==> src/rtl/mem_arb_pkg.sv <==
// Shared types for the IFU/LSU memory port arbiter.
package mem_arb_pkg;

    typedef enum logic [1:0] {IDLE, ISSUE, WAIT, RESP} state_e;
    typedef enum logic {OWN_IFU, OWN_LSU} owner_e;

    // Counter width able to hold 0..n; never narrower than one bit.
    function automatic int cnt_w(input int n);
        return (n < 1) ? 1 : $clog2(n + 1);
    endfunction

endpackage

==> src/rtl/mem_arb_pick.sv <==
// Winner select between IFU and LSU: LSU priority, IFU forced after a streak of contested LSU wins.
module mem_arb_pick
    import mem_arb_pkg::*;
#(
    parameter int LSU_STREAK_MAX = 4
) (
    input  logic clk,
    input  logic rst_n,
    input  logic en_i,
    input  logic ifu_valid_i,
    input  logic lsu_valid_i,
    output logic ifu_gnt_o,
    output logic lsu_gnt_o
);

    localparam int SW = cnt_w(LSU_STREAK_MAX);
    localparam logic [SW-1:0] SMAX = SW'(LSU_STREAK_MAX);

    logic [SW-1:0] streak_q, streak_d;
    logic          force_ifu;

    always_comb begin
        force_ifu = ifu_valid_i && (streak_q == SMAX);
        lsu_gnt_o = en_i && lsu_valid_i && !force_ifu;
        ifu_gnt_o = en_i && ifu_valid_i && !lsu_gnt_o;
        streak_d  = streak_q;
        // Only contested LSU wins count towards IFU starvation.
        if (ifu_gnt_o)
            streak_d = '0;
        else if (lsu_gnt_o && ifu_valid_i && (streak_q != SMAX))
            streak_d = streak_q + 1'b1;
    end

    always_ff @(posedge clk or posedge rst_n) begin
        if (rst_n) streak_q <= '0;
        else       streak_q <= streak_d;
    end

endmodule

==> src/rtl/mem_port_arbiter.sv <==
// Single-outstanding memory port shared by IFU (read) and LSU (read/write), with response timeout.
module mem_port_arbiter
    import mem_arb_pkg::*;
#(
    parameter int ADDR_W         = 32,
    parameter int DATA_W         = 32,
    parameter int LSU_STREAK_MAX = 4,
    parameter int TIMEOUT_CYCLES = 64
) (
    input  logic                clk,
    input  logic                rst_n,
    input  logic                ifu_req_valid,
    output logic                ifu_req_ready,
    input  logic [ADDR_W-1:0]   ifu_addr,
    output logic                ifu_rsp_valid,
    output logic [DATA_W-1:0]   ifu_rsp_rdata,
    output logic                ifu_rsp_err,
    input  logic                lsu_req_valid,
    output logic                lsu_req_ready,
    input  logic                lsu_we,
    input  logic [ADDR_W-1:0]   lsu_addr,
    input  logic [DATA_W-1:0]   lsu_wdata,
    input  logic [DATA_W/8-1:0] lsu_wstrb,
    output logic                lsu_rsp_valid,
    output logic [DATA_W-1:0]   lsu_rsp_rdata,
    output logic                lsu_rsp_err,
    output logic                mem_req_valid,
    input  logic                mem_req_ready,
    output logic                mem_we,
    output logic [ADDR_W-1:0]   mem_addr,
    output logic [DATA_W-1:0]   mem_wdata,
    output logic [DATA_W/8-1:0] mem_wstrb,
    input  logic                mem_rsp_valid,
    input  logic [DATA_W-1:0]   mem_rsp_rdata,
    output logic                busy
);

    localparam int TW = cnt_w(TIMEOUT_CYCLES);
    localparam logic [TW-1:0] TMO_LAST = TW'((TIMEOUT_CYCLES == 0) ? 0 : TIMEOUT_CYCLES - 1);

    state_e              state_q, state_d;
    owner_e              owner_q;
    logic                we_q, err_q, stale_q;
    logic [ADDR_W-1:0]   addr_q;
    logic [DATA_W-1:0]   wdata_q, rdata_q;
    logic [DATA_W/8-1:0] wstrb_q;
    logic [TW-1:0]       tmo_q;
    logic                ifu_gnt, lsu_gnt, grant_en, tmo_hit;

    // rst_n is active-high; gating here keeps req_ready low while reset is held.
    assign grant_en = (state_q == IDLE) && !stale_q && !rst_n;
    assign tmo_hit  = (TIMEOUT_CYCLES != 0) && (tmo_q == TMO_LAST);

    mem_arb_pick #(.LSU_STREAK_MAX(LSU_STREAK_MAX)) u_pick (
        .clk         (clk),
        .rst_n       (rst_n),
        .en_i        (grant_en),
        .ifu_valid_i (ifu_req_valid),
        .lsu_valid_i (lsu_req_valid),
        .ifu_gnt_o   (ifu_gnt),
        .lsu_gnt_o   (lsu_gnt)
    );

    always_comb begin
        state_d = state_q;
        case (state_q)
            IDLE:    if (ifu_gnt || lsu_gnt) state_d = ISSUE;
            ISSUE:   if (mem_req_ready) state_d = WAIT;
            WAIT:    if (mem_rsp_valid || tmo_hit) state_d = RESP;
            RESP:    state_d = IDLE;
            default: state_d = IDLE;
        endcase
    end

    always_ff @(posedge clk or posedge rst_n) begin
        if (rst_n) begin
            state_q <= IDLE;
            owner_q <= OWN_IFU;
            we_q    <= 1'b0;
            addr_q  <= '0;
            wdata_q <= '0;
            wstrb_q <= '0;
            rdata_q <= '0;
            err_q   <= 1'b0;
            stale_q <= 1'b0;
            tmo_q   <= '0;
        end else begin
            state_q <= state_d;
            if (ifu_gnt || lsu_gnt) begin
                owner_q <= lsu_gnt ? OWN_LSU : OWN_IFU;
                we_q    <= lsu_gnt && lsu_we;
                addr_q  <= lsu_gnt ? lsu_addr : ifu_addr;
                wdata_q <= lsu_gnt ? lsu_wdata : '0;
                wstrb_q <= lsu_gnt ? lsu_wstrb : '0;
            end
            if (state_q == ISSUE) tmo_q <= '0;
            if (state_q == WAIT) begin
                if (mem_rsp_valid) begin
                    rdata_q <= we_q ? '0 : mem_rsp_rdata;
                    err_q   <= 1'b0;
                end else if (tmo_hit) begin
                    // Slave still owes a beat; swallow it when it finally arrives.
                    rdata_q <= '0;
                    err_q   <= 1'b1;
                    stale_q <= 1'b1;
                end else begin
                    tmo_q <= tmo_q + 1'b1;
                end
            end
            if (stale_q && mem_rsp_valid) stale_q <= 1'b0;
        end
    end

    assign ifu_req_ready = ifu_gnt;
    assign lsu_req_ready = lsu_gnt;
    assign mem_req_valid = (state_q == ISSUE);
    assign mem_we        = we_q;
    assign mem_addr      = addr_q;
    assign mem_wdata     = wdata_q;
    assign mem_wstrb     = wstrb_q;
    assign ifu_rsp_valid = (state_q == RESP) && (owner_q == OWN_IFU);
    assign lsu_rsp_valid = (state_q == RESP) && (owner_q == OWN_LSU);
    assign ifu_rsp_rdata = rdata_q;
    assign lsu_rsp_rdata = rdata_q;
    assign ifu_rsp_err   = ifu_rsp_valid && err_q;
    assign lsu_rsp_err   = lsu_rsp_valid && err_q;
    assign busy          = (state_q != IDLE);

endmodule

==> config.mk <==
export PLATFORM = ihp-sg13g2
export DESIGN_NAME = mem_port_arbiter
export DESIGN_NICKNAME = d
export VERILOG_FILES = /design/src/rtl/mem_arb_pkg.sv /design/src/rtl/mem_arb_pick.sv /design/src/rtl/mem_port_arbiter.sv
export SDC_FILE = /design/constraint.sdc
export NUM_CORES = 1
export LEC_CHECK = 0
export ABC_AREA = 1
export ABC_CLOCK_PERIOD_IN_PS = 3800
export BUFFER_PORTS_ARGS = -buffer_cell sg13g2_buf_4
export CAP_MARGIN = 40
export CORE_ASPECT_RATIO = 0.8
export CORE_MARGIN = 22
export CORE_UTILIZATION = 25
export CTS_CLUSTER_DIAMETER = 200
export DETAILED_ROUTE_END_ITERATION = 8
export GPL_TIMING_DRIVEN = 1
export PLACE_DENSITY = 0.55
export SYNTH_ARGS = -nofsm -noshare
export SYNTH_HDL_FRONTEND = slang
export SYNTH_SLANG_ARGS = --single-unit
==> constraint.sdc <==
create_clock -name clk -period 3.8 [get_ports clk]
set_clock_uncertainty 0.1 [all_clocks]
set_input_delay 0.38 -clock clk [delete_from_list [all_inputs] [get_ports clk]]
set_output_delay 0.38 -clock clk [all_outputs]
set_load 0.02 [all_outputs]
==> results of run 1 <==
-- worst max-delay path by stage --
stage	start	endpoint	depth (start not counted)
6_report	state_q[1]	ifu_req_ready	7
4_1_cts	state_q[1]	ifu_req_ready	7
2_1_floorplan	rst_n	ifu_req_ready	6
3_3_place_gp	rst_n	mem_wdata[11]	13
3_5_place_dp	rst_n	mem_wdata[10]	13
5_1_grt	state_q[1]	ifu_req_ready	7
-- layout make-up --
type,count,area [um2]
inverter,91,497
clock buffer,49,1500
multi-input combinational,307,2630
timing repair buffer,336,4460
sequential,116,5680
clock inverter,12,65.3
fill,2284,22000
-- per-layer routing --
| metal | wire, um | vias to the layer above | track usage |
|---|---|---|---|
| Metal5 | 0 | - | 0 |
| Metal4 | 24 | 0 | 0 |
| Metal3 | 13500 | 11 | 0.115 |
| Metal2 | 14300 | 2173 | 0.147 |
| Metal1 | - | 2580 | - |
-- state kept, by name, indices dropped and copies added, names as in the netlist, 2 cells and up --
name,count
state_q,2
mem_wdata,32
u_pick.streak_q,3
ifu_rsp_rdata,32
mem_wstrb,4
mem_addr,32
tmo_q,7
-- metrics by stage --
step,instance area (um2),total power [mW],setup WS (ns)
final,14800,6.09,1.82
after global routing,14800,6.39,1.65
after CTS,14800,6.17,1.79
after detailed placement,13300,4.40,1.69
after global placement,13300,4.39,1.73
after floorplan,9400,3.41,0.514
-- cell usage after synthesis, types with 2 or more instances --
cell and number:
buf_1 41, dfrbpq_1 116, a21oi_1 5, buf_8 6, inv_1 90, nor3_1 6
nor2b_1 3, nand2b_1 2, buf_2 7, nand2_1 121, nor2_1 10, nand2_2 2
a22oi_1 36, nand3_1 3, o21ai_1 111, nor2_2 2, buf_4 6, and2_1 2
-- kinds of logic (layout without fill, tap and decap cells) --
| group | count (synthesis) | after routing |
|---|---|---|
| flops | 116 | 116 |
| compound gates | 152 | 152 |
| simple gates | 155 | 155 |
| buf+inv | 151 | 488 |
-- power groups by stage --
| stage | combinational [mW] | sequential (mW) | clock, mW |
|---|---|---|---|
| global placement | 1.81 | 2.58 | 0 |
| floorplan | 0.640 | 2.77 | 0 |
| finish | 1.78 | 2.57 | 1.74 |
| detailed placement | 1.82 | 2.58 | 0 |
| global route | 1.93 | 2.61 | 1.84 |
| CTS | 1.82 | 2.58 | 1.77 |
==> reports/summary.md, run 1 <==
The run finished, with violations left. The final reports fail on fanout limit. The switching part of the total was 0.270; the number of hold violations in the final report was 0. The critical path contains buffers and inverters numbering 3 combined. The die width is 261 um, and the TritonCTS sink count is 116.

The largest net degree at the start of global routing was 17. For the initial antenna violation count, the log shows 0. Buffers placed on the I/O ports in this run total 279. Detailed placement ended at an HPWL of 23300 um. The worst setup path is of the reg -> out kind.

In this run, post-CTS repair resized a total of 0 instances. The logs give 0.403 for the core utilization of the finished layout and 4764 for the number of vias after detailed routing. The area of the die was 56700 um2. The logs give 574 for the number of standard cells after synthesis and 0.905 for the normalized max-slew margin. The number of setup buffers added after CTS is 0, and the total net switching power is 1.64 mW.

The synthesized design spends more area on one cell type than any other, namely dfrbpq_1. The top-area cell type share of the netlist area came out at 0.604. For the worst setup path, the data arrival time is 1.50 ns.

The most numerous cell type found on the critical path is nand2_1. In the routed layout, each cell is associated on average with a via count of 5.23. In this run the critical register-to-register path is captured at mem_wdata[14]. For this floorplan the total number of well-tap instances is 0. After the flow finishes, the layout carries non-filler instances totaling 911. For the number of global-route vias before repair, the log shows 5198.

The library cell used most frequently in the layout, excluding fill and tap cells, is buf_4. Among all flip-flop cells after synthesis, the most frequent one is dfrbpq_1. The number of antenna diodes in the final layout is 0. The logs give 162 for the number of violations reported at the end of detailed-routing iteration 0 and 0.00641 V for the peak supply drop.

Per-instance average area after synthesis: 16.4 um2. At the end of routability-driven placement, the weighted congestion stood at 0.626. The critical path required time came out at 3.32 ns. For the maximum clock rate, the log shows 0.505 GHz.

The tools report the number of max-fanout violations in the final report as 1. By area the synthesized netlist is led by dfrbpq_1 (60%), o21ai_1 (11%), nand2_1 (9.3%). Overall routed net length: 27800 um.

In the layout the commonest cells are buf_4 (279), nand2_1 (121), dfrbpq_1 (116), o21ai_1 (111), inv_1 (102). The tools report the part of the total power dissipated in the clock network as 0.286. The critical path goes through inv_1 -> nand2_1 -> nor2_1 -> nand2_1 -> nor2_2 -> buf_1 -> buf_4. The number of hold buffers added after CTS is 0. The boundary pin count came out at 280. The total count of max-transition violations in the final report was 0; the setup slack of the most critical reg-to-reg path was 2.02 ns.

The mux share of post-synthesis cell area works out to 0. The tools report the effective utilization at floorplan as 0.255. Synthesized cell area: 9400 um2. For the sequential-to-total area share from yosys stat, the log shows 0.604.

The total iterations of the first detailed-routing run came out at 4. The run gives 1040 as the net count reported at finish. The part of the cycle the worst path needs is 0.522. The slowest stage of the critical path belongs to the cell nor2_2. The cell family contributing the most delay on the critical path is simple AND/OR/NAND/NOR gates. The tools report the post-synthesis cell type count as 23.

The endpoint with the worst hold slack was err_q. The hold path startpoint is mem_rsp_valid. After synthesis, the largest family of logic cells by area is compound AO/OA/AOI/OAI gates.

In this design, the stage delay of the slowest critical-path cell is 0.22 ns. Relative to the synthesized area, the layout overhead comes to 57.9%. For the count of H-tree levels built during CTS, the log shows 5. The register share of total power was 0.422; the post-placement cell count was 850. The tools report the placeable core region as 36800 um2. Setup violations remaining at the end of the flow were counted as 0. The tightest min-delay check is of the in -> reg type. The number of nets in the synthesized netlist is 713.

Counting cells, the worst reg-to-reg path comes to 12. Wire length of the first global-routing pass: 40900 um. After layout, the minimum clock period comes to 1.98 ns. The clock root buffer was buf_8. The max-cap violation count came out at 0. The tightest hold path in the finished design has a slack of 0.0886 ns.

After global routing the overflow that remains totals 0. Measured along the y axis, the die boundary spans 217 um. The complex-gate fraction of the synthesized area is 0.153. The count of cells along the worst hold path works out to 2.

Counting along the longest clock path gives a buffer depth of 3. After floorplanning, the core was divided into 45 placement rows. At the pin with the least slew margin, the transition time is 0.238 ns. The fraction of layout instances using a drive strength above 1 came out at 0.367. Setup repair after global routing left no endpoint under its margin. In this run the remaining antenna-violating nets after routing total 0.

Along the worst path, the maximum fanout reaches 8. After clock tree synthesis, the clock-pin slew on the worst setup and hold paths is 0.02 ns. After detailed routing, the average wire length per cell comes to 30.6 um. The total routing usage reported by global routing came out at 0.0646. The share of power burned in combinational logic is 0.292.

STA classifies the critical path startpoint as a flip-flop. The internal power of the cells totals 4.44 mW. The XOR/XNOR share of the synthesized area was 0. The kind of end point of the critical path is an output pin. After routing, the total negative slack on setup checks comes to 0 ns. The simple-gate area share of the yosys netlist works out to 0.127. TritonCTS built the clock tree. The number of remaining DRC errors came out at 0. The count of warnings emitted by yosys is 1.

The synthesized flop and latch total came out at 116. Number of buffers created by CTS: 49. Origin of the critical flop-to-flop path: state_q[1].

The clock latency on the worst-skew pair was 0.36 ns; the total power divided by cell area was 410 nW/um2. The static leakage was 1510 nW.
No activity file was read; power rests on OpenSTA's default activity.
==> run 2: changes to the inputs <==
ABC_AREA = 0   (was 1)
ABC_CLOCK_PERIOD_IN_PS = 1770   (was 3800)
PLACE_DENSITY = 0.56   (was 0.55)
clock period = 1.77 ns   (was 3.8 ns; I/O delays follow)
==> reports/summary.md, run 2 <==
Among the stages of the critical path, the cell type that occurs most often is dlygate4sd3_1. Leaving out fill and tap cells, the most frequent cells in the layout are buf_4 (281), dlygate4sd3_1 (140), dfrbpq_1 (114), inv_1 (80), a21o_1 (73). The tools report the final HPWL from detailed placement as 23900 um (+2.8%). The initial antenna violation count came out at 0 (unchanged).

The tools report the element type at the critical path start as a primary input. The post-CTS clock slew at the launch and capture registers of the worst setup and hold paths was 0.02 ns (about the same). The logs give 0.584 GHz for the maximum clock rate and 58400 um2 (+2.9%) for the area of the die.

The minimum hold slack was 0.203 ns (+0.115 ns); the total power divided by cell area was 772 nW/um2 (+88%). The signal on the critical path passes through dlygate4sd3_1 -> buf_4 -> or4_2 -> nor2_2 -> buf_2 -> nor2_1 -> a221oi_1 -> dlygate4sd3_1. The number of nets in the synthesized netlist was 667 (-6.5%). The most used standard cell by instance count after synthesis was dfrbpq_1. Critical path required time: 1.91 ns (-1.41 ns). Data arrival at the endpoint of the critical path: 1.86 ns (+0.36 ns).

For the core utilization of the finished layout, the log shows 0.458 (+0.0551). The clock latency on the worst-skew pair was 0.37 ns (about the same); the per-instance average area after synthesis was 18.4 um2 (+13%). The run gives 0.584 (-0.0208) as the sequential-to-total area share from yosys stat. The number of global-route vias before repair is 5979 (+15%).

The die width came out at 265 um (+1.5%). The quantity of I/O buffers inserted on ports was 279 (unchanged). The tools report the total iterations of the first detailed-routing run as 4 (unchanged). The tools report the largest net degree at the start of global routing as 17 (unchanged).

The part of the cycle the worst path needs was 0.967. The critical path start-end classification was in -> reg. The slew at the pin closest to its max-slew limit is 0.286 ns (+0.0482 ns), and the time the final worst path needs with I/O delays and setup is 1.71 ns. The number of buffers created by CTS was 49 (unchanged); the post-synthesis cell type count was 32 (+39%). The height of the die works out to 221 um (+1.4%). Final number of setup-violating endpoints: 0 (unchanged). The flow ran to the end, but the final reports show violations.

The number of standard cells after synthesis came out at 528 (-8.0%). Count of warnings emitted by yosys: 1 (unchanged). The leading area contributor after synthesis is dfrbpq_1. Setup repair after global routing left no endpoint under its margin. The maximum fanout along the worst path works out to 8 (unchanged).

The number of vias after detailed routing is 5340 (+12%), and the clock tree buffer depth is 3 (unchanged). The count of buffering cells on the critical path with inverters included was 4 (+1). The tools report the kind of end point of the critical path as a flip-flop.

For this run, the leading register cell type out of synthesis is dfrbpq_1. The run gives 815 (-4.1%) as the post-placement cell count. The tools report the static leakage as 1490 nW (-1.1%).

The tools report the number of remaining DRC errors as 0 (unchanged). In the synthesized netlist, the cells that appear most often are dfrbpq_1 (116), a21o_1 (73), and2_1 (73). Top-area cell type share of the netlist area: 0.584 (-0.0208). The tools report the clock root buffer as buf_8.

Boundary pin count: 280 (unchanged). The fraction of layout instances using a drive strength above 1 is 0.349 (-0.0176), and the total routing usage reported by global routing is 0.0726 (+0.00796). The logs give 5 (unchanged) for the count of H-tree levels built during CTS and 0 (unchanged) for the post-route antenna net violation count. The run gives 0 (unchanged) as the number of hold violations in the final report. The synthesized cell area is 9740 um2 (+3.6%).

The logs give 0.0115 V (+79%) for the peak supply drop and 5690 um2 (about the same) for the register cell area after layout. The number of max-fanout violations in the final report was 1 (unchanged). The worst hold path belongs to the class reg -> reg. Routed wirelength normalized by instance count: 31.1 um (+1.9%).

The cell family contributing the most delay on the critical path is buffers and inverters. Synthesized flop and latch total: 116 (unchanged). The logs give 220 (+36%) for the number of violations reported at the end of detailed-routing iteration 0 and 17800 um (+25%) for the Metal2 wire length. The sum of internal, switching and leakage power was 13.6 mW (+120%).

The aggregate negative setup slack was 0 ns (unchanged); the Metal4 layer wire length in the routed design was 436 um (+1700%). The TritonCTS sink count came out at 116 (unchanged). The growth of design area from synthesis to finish is 80.3%, and the total net switching power is 3.55 mW (+120%).

The tools report the effective utilization at floorplan as 0.254 (-0.00119). For the final-layout fill cell count, the log shows 2190 (-4.1%). The count of placed standard cells in the final layout, fillers left out was 1017 (+12%); the register share of total power was 0.409 (-0.013).

The tools report the placeable core region as 38300 um2 (+4.0%). For the cell-internal power, the log shows 10.0 mW (+130%). The switching part of the total is 0.262 (-0.00743).

The final reports fail on fanout limit. The share of power burned in combinational logic was 0.311 (+0.019). Total count of max-transition violations in the final report: 0 (unchanged).

The run gives 2990 um2 (+14%) as the multi-input logic area. The aggregate global routing overflow was 0 (unchanged). The slowest library cell on the worst path was dlygate4sd3_1.

TritonCTS built the clock tree. The overall routed net length came out at 31700 um (+14%). The post-detailed-route via-to-cell ratio was 5.25 (+0.41%); the final antenna diode count was 0 (unchanged).

The total length of routed Metal3 wires came out at 13400 um (-0.67%). Part of the total power dissipated in the clock network: 0.280 (-0.006). The library cell used most frequently in the layout, excluding fill and tap cells, is buf_4. The tools report the wire length of the first global-routing pass as 47100 um (+15%). Highest cell delay on the worst timing path: 0.40 ns (+0.18 ns). Yosys attributes the largest share of cell area to dfrbpq_1 (58%), a21o_1 (9.5%), and2_1 (6.8%). Net count reported at finish: 1146 (+10%). The tap cell count was 0 (unchanged); the max-cap violation count was 0 (unchanged). The logs give 46 (+2.2%) for the number of placement rows and 0.573 (-8.4%) for the routability-driven placement congestion ratio. The normalized max-slew margin is 0.886 (-0.0192).
-- run 2: changes by cell type in the layout (fill, tap and decap cells not counted), moves of 36 or more --
cell	change
nand2_1	-115
a21o_1	+73
o21ai_1	-101
dlygate4sd3_1	+140
a22oi_1	-36
and2_1	+70
-- run 2: area by class of cell --
| cell class | count | share of cell area |
|---|---|---|
| repair buffers | 492 | 0.395 |
| flip-flops and latches | 116 | 0.324 |
| multi-input cells | 279 | 0.170 |
| clock buffers | 49 | 0.0857 |
| inverters | 69 | 0.0215 |
| clock inverters | 12 | 0.00372 |
-- run 2: cells by family (layout without fill, tap and decap cells) --
kind of cell / count (synthesis) / count (layout) / synth area share
AO/OA/AOI/OAI: 124 / 124 / 0.162
buffers and inverters: 133 / 622 / 0.110
multiplexers: 1 / 1 / 0.00186
AND/OR/NAND/NOR: 153 / 153 / 0.141
flip-flops: 116 / 116 / 0.584
XOR/XNOR: 1 / 1 / 0.00149
-- run 2: power by group through the flow --
stage          clock network [mW]  registers (mW)  logic, mW
2_1_floorplan                   0            5.93       1.49
3_3_place_gp                    0            5.56       3.95
3_5_place_dp                    0            5.56       3.98
4_1_cts                      3.84            5.55       4.25
5_1_grt                      3.99            5.66       4.54
6_report                     3.79            5.55       4.22
-- run 2: what timing repair did --
action                                  4_1_cts  5_1_grt
endpoints found under the hold margin       114        0
setup buffers                                 0        1
endpoints found under the setup margin        2        5
pin swaps                                     0        2
gates resized for setup                       5        3
hold buffers                                140        0
cloned                                        0        0
-- run 2: per-layer routing --
metal,share of wire,vias up,track usage
Metal4,0.014,0,0
Metal5,0,-,0
Metal1,-,2772,-
Metal2,0.56,2502,0.185
Metal3,0.42,66,0.113
-- run 2: final timing paths --
| check | from | end | slack (ns) | cells after the start |
|---|---|---|---|---|
| setup / recovery | rst_n | mem_addr[17] | 0.06 | 8 |
| hold / removal | tmo_q[6] | tmo_q[6] | 0.20 | 2 |
| setup reg to reg | state_q[0] | mem_addr[17] | 0.08 | 6 |
| hold reg to reg | tmo_q[6] | tmo_q[6] | 0.20 | 2 |
| max in group asynchronous | rst_n | mem_wdata[30] | 0.61 | 6 |
| min in group asynchronous | rst_n | tmo_q[6] | 0.38 | 3 |
-- run 2: through the flow --
stage / worst slack (ns) / instance area (um2)
after floorplan: 0.268 / 9740
after detailed placement: 0.158 / 13700
after global routing: 0.00421 / 17600
after CTS: 0.000560 / 17500
after global placement: 0.267 / 13600
final: 0.0580 / 17600
-- run 2: tightest hold or removal path: stages, from the launching register on --
cell      delay, ns
dfrbpq_1       0.20
nand2_1        0.04
a21oi_1        0.03
==> run 3: changes to the inputs <==
RECOVER_POWER = 50   (was not set)
==> reports/summary.md, run 3 (synthesis gave the netlist of run 2 again) <==
The run finished, with violations left. The checks that failed: fanout limit. The wire length of the first global-routing pass came out at 47100 um (unchanged). The top cell types in the final layout, fill and taps aside, are buf_1 (193), buf_4 (148), dlygate4sd3_1 (140), dfrbpq_1 (114), inv_1 (81).

The largest net degree at the start of global routing was 17 (unchanged). The setup slack of the most critical reg-to-reg path is 0.09 ns (about the same). Critical path required time: 1.92 ns (about the same).

The critical path goes through dlygate4sd3_1 -> buf_4 -> or4_2 -> nor2_2 -> buf_2 -> nor2_1 -> a221oi_1 -> dlygate4sd3_1. The total power divided by cell area came out at 766 nW/um2 (-0.81%). The number of hold violations in the final report was 0 (unchanged). The height of the die came out at 221 um (unchanged). In this design, the critical path's most frequently occurring cell is dlygate4sd3_1. The slew at the pin closest to its max-slew limit is 0.289 ns (+0.00284 ns). The tools report the element type at the critical path start as a primary input. TritonCTS built the clock tree. The final antenna diode count was 0 (unchanged). The number of global-route vias before repair is 5979 (unchanged). The library cell used most frequently in the layout, excluding fill and tap cells, is buf_1. Highest cell delay on the worst timing path: 0.40 ns (about the same). The final number of setup-violating endpoints is 0 (unchanged).

The maximum fanout along the worst path came out at 8 (unchanged). The largest individual stage delay along the critical path comes from the cell dlygate4sd3_1. The count of buffering cells on the critical path with inverters included was 4 (unchanged). The growth of design area from synthesis to finish is 70.3%, and the number of violations reported at the end of detailed-routing iteration 0 is 216 (-1.8%). The type of the tightest min-delay check is reg -> reg. Critical path start-end classification: in -> reg. The routed wirelength normalized by instance count was 31.2 um (+0.34%); the post-CTS clock slew at the launch and capture registers of the worst setup and hold paths was 0.02 ns (about the same). The aggregate global routing overflow is 0 (unchanged). Tap cell count: 0 (unchanged).

The tools report the area after detailed placement as 13700 um2 (unchanged). The overall routed net length was 31800 um (+0.34%). The cell family with the largest share of critical-path delay was buffers and inverters. For the routability-driven placement congestion ratio, the log shows 0.573 (unchanged). The placeable core region is 38300 um2 (unchanged), and the total routing usage reported by global routing is 0.0726 (unchanged). The effective utilization at floorplan is 0.254 (unchanged), and the die width is 265 um (unchanged).

The final worst-path setup slack was 0.0679 ns (+0.00983 ns); the minimum hold slack was 0.204 ns (+0.000548 ns). The quantity of I/O buffers inserted on ports works out to 279 (unchanged). The peak supply drop is 0.0114 V (-0.71%).

Area of the die: 58400 um2 (unchanged). The number of remaining DRC errors is 0 (unchanged). The total non-filler cell area in the finished layout came out at 16600 um2 (-5.5%). The number of max-fanout violations in the final report came out at 1 (unchanged).

The time the final worst path needs with I/O delays and setup was 1.70 ns (-0.00983 ns). The tools report the total count of max-transition violations in the final report as 0 (unchanged). The tools report the kind of end point of the critical path as a flip-flop. The part of the cycle the worst path needs is 0.962 (-0.00556). For the number of vias after detailed routing, the log shows 5384 (+0.82%). The tools report the max-cap violation count as 0 (unchanged). The tools report the clock root buffer as buf_8.

The maximum clock rate was 0.587 GHz (+0.58%); the number of buffers created by CTS was 49 (unchanged). The boundary pin count is 280 (unchanged). The logs give 4 (unchanged) for the total iterations of the first detailed-routing run and 3 (unchanged) for the clock tree buffer depth. The tools report the count of H-tree levels built during CTS as 5 (unchanged). The tools report the placement-stage worst setup slack as 0.158 ns (unchanged). The aggregate negative setup slack came out at 0 ns (unchanged). The TritonCTS sink count was 116 (unchanged); the static leakage was 1510 nW (+1.6%).

Setup repair after global routing left no endpoint under its margin. The data arrival at the endpoint of the critical path was 1.85 ns (about the same); the fraction of layout instances using a drive strength above 1 was 0.216 (-0.133). The net count reported at finish is 1146 (unchanged). The post-detailed-route via-to-cell ratio is 5.29 (+0.82%), and the initial antenna violation count is 0 (unchanged). For the number of placement rows, the log shows 46 (unchanged). The normalized max-slew margin came out at 0.885 (-0.00113). The clock latency on the worst-skew pair was 0.37 ns (about the same); the final HPWL from detailed placement was 23900 um (unchanged). The post-route antenna net violation count was 0 (unchanged).
==> run 3: cell count changes in the layout (fill, tap and decap cells not counted) <==
| cell | before | now |
|---|---|---|
| buf_4 | 281 | 148 |
| inv_2 | 1 | 0 |
| inv_1 | 80 | 81 |
| buf_1 | 59 | 193 |
| buf_2 | 10 | 9 |
==> run 3: metal layers <==
| metal | routed length [um] | up-vias | GRT usage |
|---|---|---|---|
| Metal1 | - | 2772 | - |
| Metal2 | 17900 | 2552 | 0.185 |
| Metal3 | 13500 | 60 | 0.113 |
| Metal4 | 329 | 0 | 0 |
| Metal5 | 0 | - | 0 |
==> run 3: tightest hold or removal path, stage by stage, from the launching register on <==
cell	delay [ns]
dfrbpq_1	0.20
nand2_1	0.04
a21oi_1	0.03
==> run 3: repair_timing <==
item                       4_1_cts  5_1_grt
setup endpoints to repair        2        5
hold endpoints to repair       114        0
setup buffers                    0        1
hold buffers                   140        0
pin swaps                        0        2
gates resized for setup          5        3
==> run 3: area by class of cell <==
| class | count | area [um2] |
|---|---|---|
| clock buffer | 49 | 1500 |
| multi-input combinational | 279 | 2990 |
| fill | 2304 | 21700 |
| timing repair buffer | 492 | 5960 |
| inverter | 69 | 376 |
| clock inverter | 12 | 65.3 |
| sequential | 116 | 5690 |
==> run 3: path summary, 6_finish.rpt <==
check,start,to,depth (start not counted)
max in group asynchronous,rst_n,mem_wdata[30],6
min in group asynchronous,rst_n,tmo_q[6],3
min reg2reg,tmo_q[6],tmo_q[6],2
min,tmo_q[6],tmo_q[6],2
max reg2reg,state_q[0],mem_addr[17],6
max,rst_n,mem_addr[17],8
==> run 3: report_power, final <==
part           switching [mW]  internal [mW]
clock                    1.09           2.69
sequential              0.439           5.04
combinational            1.95           1.49
==> run 3: metrics by stage <==
step / power, mW / instances / util
final: 12.7 / 1017 / 0.433
after global routing: 13.3 / 1017 / 0.433
after CTS: 13.6 / 1016 / 0.458
after detailed placement: 9.54 / 815 / 0.357
after global placement: 9.51 / 813 / 0.356
after floorplan: 7.43 / 528 / -
